**config.mk**
```make
export PLATFORM = ihp-sg13g2
export DESIGN_NAME = noc_local_ni
export DESIGN_NICKNAME = d
export VERILOG_FILES = /design/src/rtl/noc_local_ni.sv
export SDC_FILE = /design/constraint.sdc
export NUM_CORES = 1
export LEC_CHECK = 0
export ABC_AREA = 1
export BUFFER_PORTS_ARGS = -buffer_cell sg13g2_buf_2
export CAP_MARGIN = 20
export CORE_MARGIN = 20
export CORE_UTILIZATION = 55
export DETAILED_ROUTE_END_ITERATION = 16
export PLACE_DENSITY = 0.88
export SLEW_MARGIN = 15
export SYNTH_ARGS = -nofsm -noshare
export SYNTH_HDL_FRONTEND = slang
export SYNTH_SLANG_ARGS = --single-unit
```
**constraint.sdc**
```tcl
create_clock -name clk -period 1.25 [get_ports clk]
set_clock_uncertainty 0.1 [all_clocks]
set_input_delay 0.0625 -clock clk [delete_from_list [all_inputs] [get_ports clk]]
set_output_delay 0.0625 -clock clk [all_outputs]
set_load 0.1 [all_outputs]
```
**src/rtl/noc_local_ni.sv**
```systemverilog
// rtl/noc_local_ni.sv - local NI: PE-to-router TX with credit flow control, router-to-PE RX FWFT FIFO
// TX packs {payload, dest_x, dest_y} into one flit; RX returns one credit per flit popped.
module noc_local_ni #(
  parameter logic [3:0] XCOORD   = 4'd0,
  parameter logic [3:0] YCOORD   = 4'd0,
  parameter int         CREDITS  = 4,
  parameter int         RX_DEPTH = 4
) (
  input  logic        clk,
  input  logic        rst,
  input  logic        tx_valid_i,
  input  logic [3:0]  tx_dest_x_i,
  input  logic [3:0]  tx_dest_y_i,
  input  logic [7:0]  tx_payload_i,
  output logic        tx_ready_o,
  output logic [15:0] net_data_o,
  output logic        net_enable_o,
  input  logic        net_credit_i,
  input  logic [15:0] net_data_i,
  input  logic        net_enable_i,
  output logic        net_credit_o,
  output logic [15:0] rx_data_o,
  output logic        rx_valid_o,
  input  logic        rx_pop_i,
  output logic [1:0]  err_o
);

  localparam int CW = $clog2(CREDITS + 1);
  localparam int AW = $clog2(RX_DEPTH);
  localparam logic [CW-1:0] CREDITS_MAX = CW'(CREDITS);
  localparam logic [AW:0]   RX_FULL     = (AW + 1)'(RX_DEPTH);

  if (CREDITS < 1 || CREDITS > 15 || RX_DEPTH < 2 || (RX_DEPTH & (RX_DEPTH - 1)) != 0
      || XCOORD > 4'hF || YCOORD > 4'hF) begin : g_bad_params
    $error("noc_local_ni: illegal CREDITS/RX_DEPTH");
  end

  logic [CW-1:0] credit_q, credit_d;
  logic [15:0]   net_data_q, net_data_d;
  logic          net_enable_q, net_enable_d;
  logic          net_credit_q, net_credit_d;
  logic [1:0]    err_q, err_d;
  logic [AW:0]   count_q, count_d;
  logic [AW-1:0] rd_q, rd_d;
  logic [AW-1:0] wr_q, wr_d;
  logic [15:0]   mem_q [RX_DEPTH];

  logic accept;
  logic pop_ok;
  logic push_ok;
  logic rx_full;

  assign tx_ready_o = !rst && (credit_q != '0);
  assign accept     = tx_valid_i && tx_ready_o;

  assign rx_full = (count_q == RX_FULL);
  assign pop_ok  = rx_pop_i && (count_q != '0);
  // A full FIFO can still take a push when the head leaves in the same cycle.
  assign push_ok = net_enable_i && (!rx_full || pop_ok);

  always_comb begin
    credit_d     = credit_q;
    err_d        = err_q;
    net_data_d   = net_data_q;
    net_enable_d = accept;
    net_credit_d = pop_ok;
    count_d      = count_q;
    rd_d         = rd_q;
    wr_d         = wr_q;

    if (accept) begin
      net_data_d = {tx_payload_i, tx_dest_x_i, tx_dest_y_i};
    end

    if (accept && !net_credit_i) begin
      credit_d = credit_q - CW'(1);
    end else if (!accept && net_credit_i) begin
      if (credit_q == CREDITS_MAX) begin
        err_d[0] = 1'b1;
      end else begin
        credit_d = credit_q + CW'(1);
      end
    end

    if (net_enable_i && !push_ok) begin
      err_d[1] = 1'b1;
    end

    if (push_ok) begin
      wr_d = wr_q + AW'(1);
    end
    if (pop_ok) begin
      rd_d = rd_q + AW'(1);
    end
    if (push_ok && !pop_ok) begin
      count_d = count_q + (AW + 1)'(1);
    end else if (!push_ok && pop_ok) begin
      count_d = count_q - (AW + 1)'(1);
    end
  end

  always_ff @(posedge clk) begin
    if (rst) begin
      credit_q     <= CREDITS_MAX;
      net_data_q   <= '0;
      net_enable_q <= 1'b0;
      net_credit_q <= 1'b0;
      err_q        <= '0;
      count_q      <= '0;
      rd_q         <= '0;
      wr_q         <= '0;
    end else begin
      credit_q     <= credit_d;
      net_data_q   <= net_data_d;
      net_enable_q <= net_enable_d;
      net_credit_q <= net_credit_d;
      err_q        <= err_d;
      count_q      <= count_d;
      rd_q         <= rd_d;
      wr_q         <= wr_d;
    end
  end

  // When full with a pop, wr_q equals rd_q: the head is read out this cycle before the slot is reused.
  always_ff @(posedge clk) begin
    if (!rst && push_ok) begin
      mem_q[wr_q] <= net_data_i;
    end
  end

  assign net_data_o   = net_data_q;
  assign net_enable_o = net_enable_q;
  assign net_credit_o = net_credit_q;
  assign err_o        = err_q;
  assign rx_valid_o   = (count_q != '0);
  assign rx_data_o    = (count_q != '0) ? mem_q[rd_q] : 16'h0000;

endmodule

```
==> flow_summary.ini, run 1 <==
[timing]
drv_slew = 0
tightest_slew_ns = 0.242
rsz0062_at_grt = yes
max-slew-margin-rel_pct = 90.4
setup_viol = 55
max_freq_mhz = 689
fin_crit_ns = 1.45
post-route-worst-setup-slack_ns = -0.202
setup-tns-final_ns = -4.16
post-route-period-util_pct = 116
hold_viol_final = 0
drv_fanout = 1

[clocking]
clock_latency_ns = 0.34
clk_pin_slew_ns = 0.04
clock-sinks = 96
root_buffer = buf_4
ctsLongestPathBuffers = 2
htree_levels = 4
tritoncts = done
cts_buffers = 17

[pwr]
powerDensity_nw_per_um2 = 874
p_sw_w = 0.00343
p_comb_share_pct = 33.7
leakagePower_nw = 251
power.share.switching_pct = 30.4
p_int_w = 0.00783
ir_drop_uv = 17300
seqPwrFrac_pct = 48.5
p_clk_share_pct = 17.8

[critical_path]
start_kind = flop
slowest_delay_ns = 0.22
cp.required_ns = 1.09
critPathTopFamily = buffers and inverters
rr_worst_depth = 10
cp_max_fo = 7
crit_chain = inv_4 -> buf_16 -> buf_2 -> nand2b_1 -> nand3_1 -> a21oi_2 -> buf_16
worst-path-buf-inv = 4
crit_type = flop to output port
crit_path_frequent_cell = buf_16
worstSetupEndpointType = output port
crit_cells = 7
crit_slowest_cell = dfrbpq_2
crit_arrival_ns = 1.29

[final_layout]
nets = 842
areaGrowthSynthToFinish_pct = 56.1
fin_util_pct = 90.1
fill_cells = 312
antenna_cells = 0
fin_cells = 817
layout-drive-gt1-share_pct = 28.3
final_area_um2 = 12900
seqCellArea_um2 = 4710
multi_input_area_um2 = 3130

[hold_path]
hp-class = input port to flop
hold_depth = 4

[yosys]
yosysUniqueCellTypes = 22
syn_area_um2 = 8250
synth_largest_area_cell = dfrbpq_1
syn_avg_cell_area_um2 = 16.0
yosysWarnings = 1
ys_seq_area_share_pct = 57.0
synth.area.top_cells = dfrbpq_1, o21ai_1, nand2_1
synth_cells = 516
synth-seq-cells = 96
netlist.area_leader.share_pct = 57.0

[job]
max_cap_viol_count = 0

[global_routing]
grt-ovfl-total = 0
antenna_found_initial = 0
gr-usage-all-layers_pct = 11.0
first_global_vias = 4513
grt_max_degree = 17
grt_pass1_wl_mm = 32.6

[floorplanning]
dieArea_um2 = 26400
tap_cells = 0
initial_core_util_pct = 57.7
core_area_um2 = 14300
io_pins = 76
die_y_um = 162
dieWidth_um = 162
std_cell_rows = 31

[drt]
dr.pass1.iters = 5
vias_per_cell = 6.41
antenna_left = 0
wl_metal2_mm = 13.8
dr_wl_metal3_mm = 9.35
drt_wl_total_mm = 27.3
wl_per_cell_um = 33.4
dr.first_iter.drc_count = 546
metal4_length_mm = 4.11
drcViolationCount = 0
vias = 5241

[place]
port-buffer-count = 75
dp.cells = 708
gp_routability_congestion = 0.526
postPlaceCellArea_um2 = 10500
dpl.hpwl_mm = 12.4

[outcome]
violations = fanout limit, setup timing
status = finished with violations
cell usage in the layout (no fill, tap or decap), drive strengths merged, types with 32 or more instances in the layout:
master,instances
buf,200
tiehi,96
dfrbpq,96
o21ai,83
nand2,67
inv,65
a21oi,56
nand3,41
dlygate4sd3,38
nand2b,32
layer usage:
layer,GRT usage (%),share of wire (%)
Metal2,32.2,51
Metal3,13.2,34
Metal4,0.904,15
Metal5,0,0.092
final cells by class:
cell class                      instances  area share, %
Timing Repair Buffer                  206           26.9
Sequential cell                        96           36.6
Multi-Input combinational cell        322           24.3
Tie cell                               96           5.41
Clock buffer                           32           3.89
Inverter                               65           2.90
state kept, by name, indices dropped and copies added (netlist names), 2 cells and up, named ones only:
signal / count
err_o: 2
mem_q: 64
credit_q: 3
wr_q: 2
count_q: 3
net_data_o: 16
rd_q: 2
kinds of logic after synthesis:
family / share of synthesized area, %
simple gates: 18.1
compound gates: 16.4
buf+inv: 7.88
flops: 57.0
xor+xnor: 0.528
other cells: 0.0880
tightest hold or removal path, delay by kind of cell:
family | cells | cell delay [ns]
AO/OA/AOI/OAI | 1 | 0.06
buffers and inverters | 3 | 0.46
synthesized netlist by cell type (all sizes together):
cell,count
dfrbpq,96
o21ai,83
nand2,67
inv,65
a21oi,56
nand3,41
buf,32
nand2b,32
nor2,29
nor3,6
nand4,3
xnor2,3
a21o,1
nor2b,1
tiehi,1
power by group through the flow:
stage,registers [W],clock network (W),logic (W)
floorplan,0.00547,0,0.00168
global placement,0.00536,0,0.00293
detailed placement,0.00539,0,0.00301
CTS,0.00535,0.00191,0.00332
global route,0.00549,0.00210,0.00395
finish,0.00546,0.00200,0.00379
stage by stage:
step / worst slack (ns) / hold slack [ns] / total power [W]
4_1_cts: -0.0788 / 0.159 / 0.0106
5_1_grt: -0.273 / 0.172 / 0.0115
6_report: -0.202 / 0.185 / 0.0113
2_1_floorplan: -0.151 / 0.0688 / 0.00715
3_3_place_gp: 0.110 / 0.138 / 0.00829
3_5_place_dp: 0.00970 / 0.140 / 0.00840
worst paths after layout:
| check | endpoint | slack, ns | from |
|---|---|---|---|
| worst max register to register | mem_q[3][15]$_DFFE_PP_ | -0.13 | count_q[0]$_SDFFE_PP0P_ |
| worst min-delay path | net_data_o[11]$_SDFFE_PP0P_ | 0.19 | tx_payload_i[3] |
| worst max-delay path | rx_data_o[1] | -0.20 | flop |
| worst min register to register | mem_q[0][6]$_DFFE_PP_ | 0.19 | mem_q[0][6]$_DFFE_PP_ |
what timing repair did:
action                     4_1_cts  5_1_grt
hold endpoints to repair        93        0
pin swaps                       16       23
setup buffers                    7       34
hold buffers                    38        0
setup endpoints to repair       17      100
gates resized for setup         45       93
Power figures use the tool's default switching activity.
==> run 2, diff against run 1 <==
- CORE_MARGIN: 20 -> default
==> run 2 against run 1 <==
  * The flow still finishes with violations (fanout limit, setup timing)
  * Combinational power decreased by 5.8%
  * Sequential cell count did not move
  * Critical endpoint is now rx_data_o[7]
  * Critical path depth unchanged
  * Non-clock buffer count shrank 9
  * Critical path type unchanged
  * Power shrank 3.2%
==> flow_summary.ini, run 2 (same netlist as run 1, synthesis figures left out) <==
[outcome]
status = finished with violations
violations = fanout limit, setup timing

[drt]
dr.first_iter.drc_count = 410
wl_per_cell_um = 25.7
dr.pass1.iters = 5
vias = 4693
drt_wl_total_mm = 20.8
drcViolationCount = 0
vias_per_cell = 5.81
antenna_left = 0

[critical_path]
crit_arrival_ns = 1.25
crit_type = flop to output port
cp_max_fo = 8
worstSetupEndpointType = output port
rr_worst_depth = 12
rrSetupSlack_ns = -0.05
r2r_end = count_q[2]$_SDFFE_PP0P_
timing.rr.start = count_q[1]$_SDFFE_PP0P_
cp.required_ns = 1.09
start_kind = flop

[floorplanning]
die_y_um = 157
tap_cells = 0
std_cell_rows = 32
initial_core_util_pct = 55.9
dieArea_um2 = 24800
dieWidth_um = 157
core_area_um2 = 14700
io_pins = 76

[clocking]
cts_buffers = 17
htree_levels = 4
root_buffer = buf_4
tritoncts = done
clock-sinks = 96
ctsLongestPathBuffers = 2
clk_pin_slew_ns = 0.04
clock_latency_ns = 0.34

[global_routing]
antenna_found_initial = 0
gr-usage-all-layers_pct = 10.1
grt_pass1_wl_mm = 28.5
grt_max_degree = 17
grt-ovfl-total = 0
first_global_vias = 4303

[hold_path]
min_from = tx_dest_x_i[1]
hp-class = input port to flop
hold_depth = 4
min_to = net_data_o[5]$_SDFFE_PP0P_

[pwr]
ir_drop_uv = 10600
leakagePower_nw = 289
powerDensity_nw_per_um2 = 883

[final_layout]
largest_reg_flops = 64
antenna_cells = 0
fin_util_pct = 83.6
layout_common_cells = tiehi, dfrbpq_1, o21ai_1
areaGrowthSynthToFinish_pct = 49.5
layout-drive-gt1-share_pct = 25.6
fin_cells = 808
max_flop_register = mem_q
final_common_cell = tiehi
nets = 833

[place]
port-buffer-count = 75
dpl.hpwl_mm = 12.1
dp.cells = 711
dpl_worst_slack_ns = -0.0417
gp_routability_congestion = 0.539

[timing]
drv_slew = 0
max_freq_mhz = 706
post-route-period-util_pct = 113
tightest_slew_ns = 0.235
post-route-worst-setup-slack_ns = -0.166
rsz0062_at_grt = yes
hold_viol_final = 0
fin_crit_ns = 1.42
drv_fanout = 1
setup_viol = 26
max-slew-margin-rel_pct = 90.6

[job]
max_cap_viol_count = 0
==> run 2: worst max-delay path by stage <==
stage / slack (ns) / cells past startpoint / end / from
2_1_floorplan: -0.15 / 6 / rx_data_o[12] / flop
3_3_place_gp: 0.02 / 8 / mem_q[3][11]$_DFFE_PP_ / count_q[2]$_SDFFE_PP0P_
3_5_place_dp: -0.04 / 7 / net_data_o[15]$_SDFFE_PP0P_ / credit_q[0]$_SDFFE_PP0P_
4_1_cts: -0.1 / 7 / rx_data_o[1] / flop
5_1_grt: -0.23 / 7 / rx_data_o[7] / flop
6_report: -0.17 / 7 / rx_data_o[7] / flop
==> run 2: worst max-delay path, stage by stage, from the launching register on <==
cell and delay (ns):
dfrbpq_2 0.22, inv_4 0.05, buf_8 0.09, buf_8 0.09
nand2b_1 0.05, nand3_1 0.13, a21oi_2 0.16, buf_16 0.12
==> run 2: power breakdown <==
part,total [W],switching (W),internal (W)
registers,0.00540,0.000305,0.00510
clock network,0.00192,0.000817,0.00110
logic,0.00357,0.00200,0.00157
total,0.0109,0.00312,0.00777
==> run 2: layout make-up <==
cell class / instances / area, µm²
timing repair buffer: 197 / 2960
fill: 438 / 2410
clock buffer: 32 / 501
multi-input combinational: 322 / 3090
sequential: 96 / 4710
tie: 96 / 697
inverter: 65 / 376
==> run 2: per-layer routing <==
layer	part of all wire, %	vias up	routed length [µm]	GRT usage (%)
Metal4	10	2	2070	0.498
Metal2	55	2144	11300	28.7
Metal3	35	317	7350	13.1
Metal5	0.053	-	11	0
Metal1	-	2230	-	-
==> run 2: metrics by stage <==
stage | total power (W) | instance area [µm²] | hold WS [ns] | setup TNS, ns
floorplan | 0.00715 | 9030 | 0.0688 | -0.588
global placement | 0.00832 | 10500 | 0.136 | 0
detailed placement | 0.00843 | 10500 | 0.141 | -0.271
CTS | 0.0106 | 12000 | 0.163 | -1.34
global route | 0.0113 | 12300 | 0.161 | -5.52
finish | 0.0109 | 12300 | 0.180 | -1.62
==> run 2: timing repair <==
action,in CTS,in global routing
setup endpoints to repair,44,90
pin swaps,20,16
gates resized for setup,52,31
setup buffers,11,17
hold buffers,37,0
hold endpoints to repair,93,0
==> run 3, diff against run 2 <==
- CORE_ASPECT_RATIO: default -> 1.2
==> run 3 against run 2 <==
  * The flow still finishes with violations (fanout limit, setup timing)
  * Non-clock buffer count rose by 17
  * Fmax down 2.1%
  * Final cell count grew 2.1%
  * Count of clock-buffer cells in the layout is the same
  * Critical path depth unchanged
  * Core utilization rose by 1.1 points
  * Clock power rose by 5%
  * First-iteration DRC count grew 60%
  * Critical path type unchanged
  * Highest routed layer unchanged
==> flow_summary.ini, run 3 (same netlist as run 1, synthesis figures left out) <==
[pwr]
p_int_w = 0.00776
p_comb_share_pct = 32.9
powerDensity_nw_per_um2 = 889
ir_drop_uv = 17700
power.share.switching_pct = 30.1
power.total_w = 0.0111
seqPwrFrac_pct = 49.0
leakagePower_nw = 287
p_clk_share_pct = 18.1
p_sw_w = 0.00333

[drt]
vias_per_cell = 6.37
antenna_left = 0
drt_wl_total_mm = 25.7
dr.pass1.iters = 4
vias = 5256
wl_per_cell_um = 31.2
drcViolationCount = 0
dr.first_iter.drc_count = 655

[clocking]
ctsLongestPathBuffers = 2
root_buffer = buf_4
htree_levels = 4
tritoncts = done
clock_latency_ns = 0.35
cts_buffers = 17
clk_pin_slew_ns = 0.04
clock-sinks = 96

[critical_path]
worstSetupEndpointType = output port
crit_arrival_ns = 1.28
cp.required_ns = 1.09
crit_type = flop to output port
cp_max_fo = 7
start_kind = flop

[floorplanning]
die_y_um = 169
initial_core_util_pct = 56.0
io_pins = 76
core_area_um2 = 14700
tap_cells = 0
std_cell_rows = 35
dieArea_um2 = 24800
dieWidth_um = 147

[global_routing]
first_global_vias = 4501
grt_max_degree = 17
grt_pass1_wl_mm = 31.7
gr-usage-all-layers_pct = 11.5
antenna_found_initial = 0
grt-ovfl-total = 0

[final_layout]
antenna_cells = 0
max_flop_register = mem_q
nets = 850
largest_reg_flops = 64
layout-drive-gt1-share_pct = 25.7
fin_cells = 825
final_common_cell = tiehi
areaGrowthSynthToFinish_pct = 51.3
layout_common_cells = tiehi, dfrbpq_1, o21ai_1

[timing]
fin_crit_ns = 1.45
drv_slew = 0
post-route-worst-setup-slack_ns = -0.197
setup-tns-final_ns = -3.55
rsz0062_at_grt = yes
whs_ns = 0.170
hold_viol_final = 0
drv_fanout = 1
tightest_slew_ns = 0.250
max_freq_mhz = 691
max-slew-margin-rel_pct = 90.0
setup_viol = 56
post-route-period-util_pct = 116

[place]
dp.cells = 709
dpl.hpwl_mm = 12.4
port-buffer-count = 75
gp_routability_congestion = 0.524

[job]
max_cap_viol_count = 0

[outcome]
status = finished with violations
violations = fanout limit, setup timing

[hold_path]
hp-class = input port to flop
## run 3: cell count changes in the layout (fill, tap and decap cells not counted), sizes merged
cell / before / now
buf: 192 / 208
dlygate4sd3: 37 / 38
## run 3: final cells by class
class | count | area [µm²]
multi-input combinational | 322 | 3070
inverter | 65 | 381
sequential | 96 | 4710
clock buffer | 32 | 501
fill | 394 | 2250
tie | 96 | 697
timing repair buffer | 214 | 3120
## run 3: repair_timing
item,in CTS,in global routing
endpoints found under the hold margin,93,6
pin swaps,15,32
setup endpoints to repair,29,84
setup buffers,14,34
hold buffers,38,1
gates resized for setup,36,53
## run 3: per-stage QoR
stage / worst slack (ns) / utilization [%] / area (µm²)
floorplan: -0.151 / - / 9030
global placement: 0.0333 / 71.5 / 10500
detailed placement: -0.0451 / 71.6 / 10500
CTS: -0.114 / 81.3 / 12000
global route: -0.301 / 84.7 / 12500
finish: -0.197 / 84.7 / 12500
## run 3: layer usage
layer   vias up  routed length [µm]  part of all wire, %  global-route usage [%]
Metal4       10                4650                   18                   0.876
Metal5        -                  19                0.074                       0
Metal3      560                8700                   34                    14.0
Metal2     2420               12300                   48                    33.9
Metal1     2266                   -                    -                       -
## run 3: worst paths after layout
kind / start / end / slack [ns] / cells past startpoint
worst max register to register: credit_q[0]$_SDFFE_PP0P_ / net_data_o[14]$_SDFFE_PP0P_ / -0.08 / 7
worst min-delay path: tx_payload_i[7] / net_data_o[15]$_SDFFE_PP0P_ / 0.17 / 4
worst max-delay path: flop / rx_data_o[14] / -0.20 / 7
worst min register to register: mem_q[0][3]$_DFFE_PP_ / mem_q[0][3]$_DFFE_PP_ / 0.19 / 2
## run 3: critical path: stages, from the launching register on
cell,delay (ns)
dfrbpq_2,0.22
inv_4,0.06
buf_8,0.09
buf_2,0.09
nand2b_1,0.05
nand3_1,0.12
a21oi_2,0.16
buf_16,0.13
## run 3: power by group through the flow
| stage | clock network, W | registers [W] | logic [W] |
|---|---|---|---|
| 2_1_floorplan | 0 | 0.00547 | 0.00168 |
| 3_3_place_gp | 0 | 0.00537 | 0.00294 |
| 3_5_place_dp | 0 | 0.00539 | 0.00302 |
| 4_1_cts | 0.00192 | 0.00536 | 0.00330 |
| 5_1_grt | 0.00212 | 0.00547 | 0.00381 |
| 6_report | 0.00201 | 0.00543 | 0.00365 |
